--- config.mk ---
export PLATFORM = ihp-sg13g2
export DESIGN_NAME = shift_sequencer
export DESIGN_NICKNAME = d
export VERILOG_FILES = /design/src/rtl/shift_sequencer_pkg.sv /design/src/rtl/shift_sequencer_shl_stage.sv /design/src/rtl/shift_sequencer.sv
export SDC_FILE = /design/constraint.sdc
export NUM_CORES = 1
export LEC_CHECK = 0
export BUFFER_PORTS_ARGS = -buffer_cell sg13g2_buf_2
export CAP_MARGIN = 20
export CORE_ASPECT_RATIO = 0.8
export CORE_MARGIN = 18
export CORE_UTILIZATION = 35
export DETAILED_ROUTE_END_ITERATION = 16
export GPL_TIMING_DRIVEN = 0
export PLACE_DENSITY_LB_ADDON = 0.12
export SLEW_MARGIN = 20
export SYNTH_ARGS = -nofsm -noshare
export SYNTH_HDL_FRONTEND = slang
export SYNTH_SLANG_ARGS = --single-unit
--- constraint.sdc ---
create_clock -name CLK -period 1.5 [get_ports CLK]
set_clock_uncertainty 0.05 [all_clocks]
set_input_delay 0.225 -clock CLK [delete_from_list [all_inputs] [get_ports CLK]]
set_output_delay 0.225 -clock CLK [all_outputs]
set_load 0.01 [all_outputs]
--- src/rtl/shift_sequencer_pkg.sv ---
// Shared definitions for the multi-pass shift sequencer: controller state
// encoding and the largest shift the shared stage can apply in one pass.
package shift_sequencer_pkg;

  // Controller states; the encoding is fixed so other blocks can decode it.
  typedef enum logic [1:0] {
    IDLE  = 2'd0,
    SHIFT = 2'd1,
    DONE  = 2'd2
  } state_e;

  // Largest amount the shared stage can shift in a single clock.
  localparam int MAX_STEP = 3;

endpackage : shift_sequencer_pkg

--- src/rtl/shift_sequencer_shl_stage.sv ---
// Purely combinational left-shift stage: shifts a WIDTH-bit word left by
// 0..3 bits, filling vacated LSBs with zeros. Shared by the sequencer.
module shl_stage #(
  parameter int WIDTH = 8
) (
  input  logic [WIDTH-1:0] data_i,
  input  logic [1:0]       amt_i,
  output logic [WIDTH-1:0] data_o
);

  // Logical left shift; the zero fill comes from the shift operator itself.
  always_comb begin
    data_o = data_i << amt_i;
  end

endmodule : shl_stage

--- src/rtl/shift_sequencer.sv ---
// Multi-pass controller around the shared 0..3-bit left-shift stage.
// Takes an operand and an arbitrary shift amount, runs the stage up to three
// bits per clock until the amount is consumed, then presents the result over
// a valid/ready handshake. Callers never need to know the stage limit.
module shift_sequencer
  import shift_sequencer_pkg::*;
#(
  parameter int WIDTH = 8,
  parameter int AMT_W = 4
) (
  input  logic             CLK,
  input  logic             RST,
  input  logic             IN_VALID,
  output logic             IN_READY,
  input  logic [WIDTH-1:0] IN_DATA,
  input  logic [AMT_W-1:0] IN_AMT,
  output logic             OUT_VALID,
  input  logic             OUT_READY,
  output logic [WIDTH-1:0] OUT_DATA,
  output logic             BUSY
);

  state_e           state_q;
  state_e           state_d;
  logic [WIDTH-1:0] data_q;
  logic [WIDTH-1:0] data_d;
  logic [AMT_W-1:0] rem_q;
  logic [AMT_W-1:0] rem_d;

  logic [1:0]       step;
  logic [AMT_W-1:0] stepWide;
  logic [AMT_W-1:0] remAfter;
  logic [WIDTH-1:0] stageOut;

  // Pick this pass's shift: the whole remainder if it fits, else the stage max.
  // Because step never exceeds rem_q, the subtraction below cannot underflow.
  always_comb begin
    step     = 2'd0;
    stepWide = '0;
    remAfter = '0;
    if (rem_q > AMT_W'(MAX_STEP)) begin
      step = 2'(MAX_STEP);
    end else begin
      step = rem_q[1:0];
    end
    stepWide = AMT_W'(step);
    remAfter = rem_q - stepWide;
  end

  shl_stage #(
    .WIDTH (WIDTH)
  ) u_shl_stage (
    .data_i (data_q),
    .amt_i  (step),
    .data_o (stageOut)
  );

  // State, operand and remaining-amount registers; reset abandons any operation.
  always_ff @(posedge CLK) begin
    if (RST) begin
      state_q <= IDLE;
      data_q  <= '0;
      rem_q   <= '0;
    end else begin
      state_q <= state_d;
      data_q  <= data_d;
      rem_q   <= rem_d;
    end
  end

  // Next-state logic: accept in IDLE, one stage pass per SHIFT cycle, and hold
  // the result in DONE until the consumer takes it.
  always_comb begin
    state_d = state_q;
    data_d  = data_q;
    rem_d   = rem_q;
    unique case (state_q)
      IDLE: begin
        if (IN_VALID) begin
          data_d = IN_DATA;
          rem_d  = IN_AMT;
          if (IN_AMT == '0) begin
            state_d = DONE;
          end else begin
            state_d = SHIFT;
          end
        end
      end
      SHIFT: begin
        data_d = stageOut;
        rem_d  = remAfter;
        if (remAfter == '0) begin
          state_d = DONE;
        end
      end
      DONE: begin
        if (OUT_READY) begin
          state_d = IDLE;
        end
      end
      default: begin
        state_d = IDLE;
        data_d  = '0;
        rem_d   = '0;
      end
    endcase
  end

  // Handshake outputs decoded from state; the result is gated so partial
  // pass values never leak onto OUT_DATA.
  always_comb begin
    IN_READY  = (state_q == IDLE);
    OUT_VALID = (state_q == DONE);
    BUSY      = (state_q == SHIFT) || (state_q == DONE);
    OUT_DATA  = OUT_VALID ? data_q : '0;
  end

endmodule : shift_sequencer

==> results of run 1 <==
[path summary, 6_finish.rpt]
kind,startpoint,endpoint,slack (ps),depth (start not counted)
setup / recovery,state_q[0],OUT_DATA[6],100,7
hold / removal,RST,state_q[1],150,2
setup reg to reg,state_q[1],data_q[0],350,6
hold reg to reg,data_q[7],data_q[7],320,2
[cell families after synthesis]
family	share of synthesized area [%]
AOI/OAI and AO/OA	21.20
buffers and inverters	4.500
DFF	37.80
muxes	8.100
other	0.4000
and+or+nand+nor	28.00
[registers in the layout, summed over array words and instances (netlist names)]
register,count
rem_q,4
data_q,8
state_q,2
[per-stage QoR]
stage / cells / utilization, %
2_1_floorplan: 141 / -
3_3_place_gp: 167 / 44.24
3_5_place_dp: 172 / 44.99
4_1_cts: 175 / 46.07
5_1_grt: 175 / 46.18
6_report: 175 / 46.18
[layout by cell type, fill, tap and decap left out, types with 2 or more instances in the layout]
master / n
a221oi_1: 5
nor4_1: 3
dfrbpq_1: 14
a21oi_1: 16
buf_1: 3
nand3_1: 4
inv_1: 7
nor3_2: 2
nand2b_1: 7
mux2_1: 7
nor2_1: 10
nor2b_2: 3
nor2b_1: 3
tiehi: 14
and2_1: 10
buf_2: 32
o21ai_1: 17
buf_4: 4
nand2_1: 5
[power breakdown]
group | total, mW | switching [mW] | internal, mW
clock network | 0.155 | 0.0809 | 0.0740
registers | 0.611 | 0.0424 | 0.569
logic | 0.295 | 0.156 | 0.138
[metal layers]
metal	share of wire (%)	vias to the layer above	routed length (um)	GRT usage, %
Metal1	-	545	-	-
Metal5	0	-	0	0
Metal4	0.79	0	33	0
Metal2	54	459	2263	13.41
Metal3	45	13	1888	8.502
[area by class of cell]
cell class / instances / area (um^2)
fillers: 309 / 2609
multi-input cells: 101 / 1043
flip-flops and latches: 14 / 685.8
repair buffers: 31 / 281.2
tie cells: 14 / 101.6
plain buffers: 5 / 45.36
clock buffers: 3 / 43.55
inverters: 7 / 38.10
[critical path, cell delays in order, from the launching register on]
cell and delay, ps:
dfrbpq_1 220, buf_2 110, buf_2 130, nor2b_2 70
buf_2 120, buf_4 130, and2_1 100, buf_2 80
[timing repair]
item / in CTS / in global routing
pin swaps: 0 / 0
resized for setup: 3 / 2
endpoints found under the hold margin: 0 / 0
setup endpoints to repair: 8 / 8
==> flow_summary_export.csv, run 1 <==
group,metric,value,unit
detailed_routing,drt_first_pass_iters,4,
logic_synthesis,yosys.cell_count.top_type,"o21ai_1",
floorplan,die_area,11700,um^2
clock_network,postCtsSetupBuffers,0,
hold_path,hold_path.class,"primary input to flop",
timing,hold_violations,0,
grt,track_usage,5.279,%
place,io_buffers,26,
logic_synthesis,syn-cell-area,1814,um^2
place,dpl_cell_area,2181,um^2
timing,worst_pin_slew,265.7,ps
outcome,outcome,"finished clean",
timing,period_minus_slack,1400,ps
power_and_ir_drop,power_leakage,170.5,nW
finish,design_area,2239,um^2
detailed_routing,vias,1017,
grt,antenna_found_initial,0,
timing,whs,154.3,ps
grt,grt_pass1_vias,1096,
timing,fin_ws,99.55,ps
grt,grt_max_degree,9,
floorplan,num_rows,16,
logic_synthesis,syn-mean-instance-area,14.18,um^2
logic_synthesis,yosys_register_bits,14,
logic_synthesis,yosys_warnings,1,
place,dp_slack,84.38,ps
place,gp_congestion,0.4818,
clock_network,numCtsBuffers,3,
setup_path,critPathLaunchType,"flop",
detailed_routing,ant_nets,0,
detailed_routing,avgRoutedWirePerCell,23.91,um
setup_path,worstPathArrival,1130,ps
logic_synthesis,syn_inst,128,
power_and_ir_drop,vdd_drop_max,2.016,mV
finish,fin_nets,193,
power_and_ir_drop,power_density,473.8,nW/um^2
logic_synthesis,ys_top_cells_by_area,"dfrbpq_1, o21ai_1, a21oi_1",
logic_synthesis,synthDistinctLibCells,27,
clock_network,cts_tree,"built",
floorplan,die_y,100.4,um
finish,area_growth,23.40,%
floorplan,boundaryPins,27,
clock_network,path_clk_slew,50,ps
timing,finalCritPeriodShare,93.36,%
finish,layout-drive-gt1-share,24.57,%
clock_network,clock_path_buffers,2,
logic_synthesis,ys.flop_type,"dfrbpq_1",
logic_synthesis,yosysTopAreaCellShare,37.80,%
detailed_routing,drcViolationCount,0,
clock_network,clock-sinks,14,
floorplan,die_w,116.5,um
timing,setup_viol,0,
floorplan,tap_cells,0,
timing,drv_fanout,0,
timing,fin_setup_tns,0,ps
power_and_ir_drop,p_total,1.061,mW
logic_synthesis,yosysSeqAreaShare,37.80,%
setup_path,cp_data_required_time,1220,ps
timing,rsz0062_at_grt,"no",
timing,max_freq,714.1,MHz
clock_network,clockRootBuffer,"buf_4",
finish,antenna_cells_inserted,0,
floorplan,initial_utilization,37.43,%
clock_network,clock_latency,180,ps
setup_path,worstSetupPathType,"flop to primary output",
logic_synthesis,synth_common_cells,"o21ai_1, a21oi_1, dfrbpq_1",
floorplan,coreArea,4848,um^2
place,dp_hpwl,3.304,mm
detailed_routing,wl,4.185,mm
detailed_routing,drt_iter0_drc,85,
timing,maxSlewHeadroom,89.40,%
grt,gr-total-overflow,0,
job,drv_cap,0,
clock_network,cts_hold_buf,0,
setup_path,critPathCaptureType,"primary output",
logic_synthesis,synth_top_area_cell,"dfrbpq_1",
timing,maxSlewViolCount,0,
clock_network,cts_max_level,1,
setup_path,worstPathMaxFanout,8,
detailed_routing,viasPerCell,5.811,
grt,grt_pass1_wl,6.840,mm
Note: power is estimated with default switching activity, not from simulation.
==> run 2: changes to the inputs <==
SYNTH_HIERARCHICAL = 1   (was default)
==> run 2 against run 1 <==
Effect of this change: cell count increased by 3.4%; synthesized area increased by 6.2%; combinational power decreased by 4%; largest cell class unchanged; synthesized cell count increased by 3.1%; critical path type is now flop to flop.
==> flow_summary_export.csv, run 2 <==
group,metric,value,unit
finish,antenna_cells_inserted,0,
detailed_routing,ant_nets,0,
finish,reg_top3,"data_q: 8 flops, rem_q: 4 flops, state_q: 2 flops",
power_and_ir_drop,power_density,430.3,nW/um^2
setup_path,critical_path.max_stage_delay,250,ps
grt,grt_pass1_wl,6.696,mm
logic_synthesis,yosysSeqAreaShare,35.59,%
floorplan,initial_utilization,36.32,%
detailed_routing,avgRoutedWirePerCell,23.17,um
finish,final_cells,181,
finish,max_flop_register,"data_q",
outcome,outcome,"finished clean",
place,gp_congestion,0.4532,
place,numPlacedInstances,178,
detailed_routing,vias,1032,
clock_network,cts_tree,"built",
detailed_routing,drt_first_pass_iters,4,
clock_network,postCtsSetupBuffers,0,
hold_path,hold_path.class,"primary input to flop",
detailed_routing,drt_iter0_drc,71,
clock_network,path_clk_slew,60,ps
finish,area_growth,22.69,%
finish,layout-drive-gt1-share,23.20,%
timing,rsz0062_at_grt,"no",
power_and_ir_drop,power_leakage,191.0,nW
power_and_ir_drop,vdd_drop_max,2.228,mV
place,dp_hpwl,3.220,mm
setup_path,cp_data_required_time,1490,ps
floorplan,die_area,12180,um^2
detailed_routing,wl,4.193,mm
clock_network,cts_max_level,1,
floorplan,coreArea,5305,um^2
logic_synthesis,yosys.area_share.simple,25.33,%
clock_network,clockRootBuffer,"buf_4",
timing,whs,139.9,ps
finish,final_common_cell,"buf_2",
logic_synthesis,syn-cell-area,1927,um^2
timing,setup_viol,0,
finish,fin_nets,199,
floorplan,die_w,119.0,um
setup_path,slowest_stage,"nor2_1",
logic_synthesis,syn_inst,132,
setup_path,worstSetupPathType,"flop to flop",
logic_synthesis,synth_top_area_cell,"dfrbpq_1",
timing,fin_setup_tns,0,ps
setup_path,critPathCaptureType,"flop",
grt,antenna_found_initial,0,
floorplan,num_rows,17,
logic_synthesis,ys.flop_type,"dfrbpq_1",
timing,hold_violations,0,
clock_network,clock_path_buffers,2,
logic_synthesis,synth_common_cells,"a21oi_1, dfrbpq_1, mux2_1",
finish,fillers,361,
timing,maxSlewViolCount,0,
logic_synthesis,syn-mean-instance-area,14.60,um^2
finish,fin_util,44.56,%
floorplan,die_y,102.4,um
logic_synthesis,synth_comb_area_leader,"simple AND/OR/NAND/NOR gates",
setup_path,path_buf_inv,1,
setup_path,worstPathArrival,1390,ps
logic_synthesis,yosys_warnings,4,
setup_path,cpLargestDelayFamily,"simple AND/OR/NAND/NOR gates",
finish,mostFrequentLayoutCells,"buf_2, a21oi_1, mux2_1, dfrbpq_1, tiehi",
clock_network,numCtsBuffers,3,
floorplan,boundaryPins,27,
grt,gr-total-overflow,0,
timing,period_minus_slack,1400,ps
setup_path,critPathLaunchType,"flop",
clock_network,clock-sinks,14,
floorplan,tap_cells,0,
setup_path,worstPathCellList,"nor2_1 > nand2_1 > buf_16 > mux2_1 > mux2_1 > a21oi_1 > nor3_1",
setup_path,worstPathMaxFanout,8,
timing,maxSlewHeadroom,88.42,%
logic_synthesis,yosys_register_bits,14,
job,drv_cap,0,
timing,drv_fanout,0,
grt,track_usage,4.894,%
logic_synthesis,synth-xor-area-share,0,%
finish,largest_register_ffs,8,
timing,worst_pin_slew,290.5,ps
grt,grt_pass1_vias,1083,
timing,max_freq,714.0,MHz
clock_network,clock_latency,180,ps
logic_synthesis,yosys.cell_count.top_type,"a21oi_1",
setup_path,cp_common_cell,"mux2_1",
logic_synthesis,synthDistinctLibCells,27,
timing,finalCritPeriodShare,93.36,%
detailed_routing,drcViolationCount,0,
grt,grt_max_degree,9,
logic_synthesis,yosysTopAreaCellShare,35.59,%
detailed_routing,viasPerCell,5.702,
place,io_buffers,26,
logic_synthesis,synth-compound-area-share,14.31,%
logic_synthesis,ys_top_cells_by_area,"dfrbpq_1, mux2_1, a21oi_1",
logic_synthesis,synth_mux_area_share,13.18,%
[run 2: cell types whose count changed in the layout (fill, tap and decap cells not counted), moves of 3 or more]
cell	before	now
nor2b_1	3	6
o21ai_1	17	5
a21oi_1	16	20
a221oi_1	5	0
inv_1	7	10
buf_1	3	6
nand2b_1	7	4
buf_8	0	3
nor3_1	1	9
mux2_1	7	14
[run 2: layer usage]
metal	wire [um]	global-route usage (%)
Metal5	0	0
Metal3	1922	8.178
Metal4	78	0
Metal2	2192	11.79
[run 2: logic make-up (layout without fill, tap and decap cells)]
group,after synthesis,after routing
muxes,14,14
other,1,14
AOI/OAI and AO/OA,29,29
buffers and inverters,19,55
DFF,14,14
and+or+nand+nor,55,55
[run 2: timing repair]
item / CTS / global route
setup endpoints to repair: 8 / 10
hold buffers: 0 / 0
gates resized for setup: 1 / 4
[run 2: final timing paths]
| kind | startpoint | endpoint | slack (ps) | depth (start not counted) |
|---|---|---|---|---|
| min | RST | data_q[5] | 140 | 2 |
| max | rem_q[2] | data_q[6] | 100 | 7 |
| min reg2reg | data_q[7] | data_q[7] | 280 | 2 |
| max reg2reg | rem_q[2] | data_q[6] | 100 | 7 |
[run 2: worst register-to-register path, stage by stage (launching register included)]
cell      delay, ps
dfrbpq_1        200
nor2_1          250
nand2_1         200
buf_16          130
mux2_1          150
mux2_1          100
a21oi_1          60
nor3_1          120
[run 2: cell type report]
cell class	count	area [um^2]	share of cell area, %
Sequential cell	14	685.8	29.01
Inverter	10	54.43	2.302
Timing Repair Buffer	33	297.6	12.59
Tie cell	14	101.6	4.298
Buffer	9	163.3	6.907
Clock buffer	3	43.55	1.842
Multi-Input combinational cell	98	1018	43.05
[run 2: through the flow]
stage | power [mW] | setup slack (ps) | area [um^2]
global route | 1.066 | 9.645 | 2364
floorplan | 0.7835 | 337.9 | 2021
detailed placement | 0.8581 | 35.41 | 2308
CTS | 1.016 | 22.17 | 2353
global placement | 0.8459 | 168.2 | 2257
finish | 1.017 | 99.53 | 2364
[run 2: report_power, final]
part	internal [mW]	switching, mW	total [mW]
Clock	0.0742	0.0877	0.162
Combinational	0.155	0.128	0.283
Sequential	0.548	0.0235	0.572
Total	0.778	0.239	1.02
==> run 3: changes to the inputs <==
CTS_CLUSTER_DIAMETER = 150   (was default)
GPL_ROUTABILITY_DRIVEN = 0   (was default)
clock period = 1.71 ns   (was 1.5 ns; I/O delays follow)
==> run 3 against run 2 <==
Effect of this change: non-clock buffer count stayed put; sequential share of layout area is 0.16 points higher; worst hold slack better by 33 ps; largest cell class unchanged; critical path type is now flop to primary output.
==> flow_summary_export.csv, run 3 (same netlist as run 2, synthesis figures left out) <==
group,metric,value,unit
detailed_routing,drcViolationCount,0,
detailed_routing,wl,4.203,mm
finish,antenna_cells_inserted,0,
finish,mostFrequentLayoutCells,"buf_2, a21oi_1, mux2_1, dfrbpq_1, tiehi",
grt,antenna_found_initial,0,
finish,layout-drive-gt1-share,20.99,%
clock_network,cts_hold_buf,0,
grt,grt_max_degree,9,
detailed_routing,drt_iter0_drc,56,
floorplan,tap_cells,0,
setup_path,rrSetupSlack,320,ps
finish,area_growth,22.03,%
place,dpl_cell_area,2308,um^2
timing,maxSlewHeadroom,88.62,%
setup_path,critPathCaptureType,"primary output",
finish,reg_top3,"data_q: 8 flops, rem_q: 4 flops, state_q: 2 flops",
timing,fin_ws,154.5,ps
setup_path,critPathLaunchType,"flop",
finish,fin_util,44.32,%
clock_network,numCtsBuffers,3,
timing,hold_violations,0,
power_and_ir_drop,vdd_drop_max,2.774,mV
setup_path,path_buf_inv,5,
finish,fillers,362,
detailed_routing,viasPerCell,5.680,
detailed_routing,ant_nets,0,
clock_network,clock_path_buffers,2,
finish,final_common_cell,"buf_2",
power_and_ir_drop,intPower,0.6797,mW
setup_path,startpoint,"state_q[0]",
timing,drv_fanout,0,
clock_network,postCtsSetupBuffers,0,
clock_network,clock-sinks,14,
job,drv_cap,0,
clock_network,path_clk_slew,50,ps
power_and_ir_drop,power_leakage,191.6,nW
finish,design_area,2351,um^2
power_and_ir_drop,power_frac_clock,15.9,%
grt,grt_pass1_wl,6.710,mm
outcome,outcome,"finished clean",
timing,whs,172.6,ps
place,dp_slack,213.9,ps
timing,setup_viol,0,
timing,maxSlewViolCount,0,
finish,multi_input_area,1018,um^2
clock_network,ctsResizeCount,0,
setup_path,worstSetupPathType,"flop to primary output",
floorplan,num_rows,17,
timing,fin_setup_tns,0,ps
finish,largest_register_ffs,8,
timing,max_freq,642.9,MHz
detailed_routing,drt_first_pass_iters,4,
setup_path,rr_startpoint,"rem_q[2]",
place,io_buffers,26,
power_and_ir_drop,p_total,0.8893,mW
clock_network,clock_latency,180,ps
setup_path,cp_common_cell,"buf_1",
grt,track_usage,4.911,%
hold_path,hold_path.class,"primary input to flop",
floorplan,die_w,119.0,um
floorplan,coreArea,5305,um^2
setup_path,slowest_stage,"buf_1",
setup_path,r2r_cells,7,
hold_path,min_path_cells,2,
floorplan,die_y,102.4,um
setup_path,worstPathMaxFanout,8,
hold_path,worstHoldEndpoint,"data_q[5]",
floorplan,boundaryPins,27,
place,dp_hpwl,3.220,mm
power_and_ir_drop,combinationalPowerShare,27.7,%
clock_network,clockRootBuffer,"buf_4",
setup_path,worstPathArrival,1250,ps
clock_network,cts_tree,"built",
timing,finalCritPeriodShare,90.97,%
setup_path,cp_data_required_time,1400,ps
power_and_ir_drop,power_density,378.2,nW/um^2
finish,fin_nets,199,
setup_path,worstReg2RegEnd,"data_q[6]",
setup_path,critical_path.max_stage_delay,210,ps
grt,grt_pass1_vias,1083,
power_and_ir_drop,power_frac_seq,56.4,%
timing,worst_pin_slew,285.3,ps
hold_path,min_from,"RST",
finish,seqCellArea,685.8,um^2
power_and_ir_drop,p_sw,0.2094,mW
timing,period_minus_slack,1556,ps
timing,rsz0062_at_grt,"no",
place,numPlacedInstances,178,
setup_path,worstPathCellList,"buf_8 > buf_1 > nor2b_1 > buf_1 > buf_1 > and2_1 > buf_2",
detailed_routing,vias,1028,
detailed_routing,avgRoutedWirePerCell,23.22,um
floorplan,die_area,12180,um^2
power_and_ir_drop,sw_frac_of_total,23.55,%
finish,max_flop_register,"data_q",
clock_network,cts_max_level,1,
finish,final_cells,181,
grt,gr-total-overflow,0,
setup_path,cpLargestDelayFamily,"buffers and inverters",
floorplan,initial_utilization,36.32,%
## run 3: how the worst max path moves through the flow
stage,to,depth (start not counted)
after floorplan,data_q[1],7
after global placement,data_q[1],7
after detailed placement,data_q[6],9
after CTS,OUT_DATA[0],7
after global routing,OUT_DATA[1],7
final,OUT_DATA[0],7
## run 3: power groups by stage
stage / combinational (mW) / clock, mW / sequential, mW
CTS: 0.246 / 0.144 / 0.502
global route: 0.270 / 0.158 / 0.505
floorplan: 0.186 / 0 / 0.501
detailed placement: 0.244 / 0 / 0.509
global placement: 0.234 / 0 / 0.508
finish: 0.246 / 0.141 / 0.502
## run 3: cell type report
type / instances / area share (%)
tie: 14 / 4.321
sequential: 14 / 29.17
buffer: 9 / 6.867
timing repair buffer: 33 / 12.19
multi-input combinational: 98 / 43.29
clock buffer: 3 / 1.852
inverter: 10 / 2.315
## run 3: worst reg2reg max path: cells and delay by family (launching register included)
family	cells	stage delay [ps]
multiplexers	2	250
flip-flops	1	200
buffers and inverters	1	130
AND/OR/NAND/NOR	3	560
AO/OA/AOI/OAI	1	60
## run 3: layer usage
metal / share of wire [%] / up-vias / global-route usage, % / wire length, um
Metal1: - / 539 / - / -
Metal5: 0 / - / 0 / 0
Metal2: 52 / 473 / 11.75 / 2184
Metal3: 47 / 16 / 8.267 / 1975
Metal4: 1.0 / 0 / 0 / 43
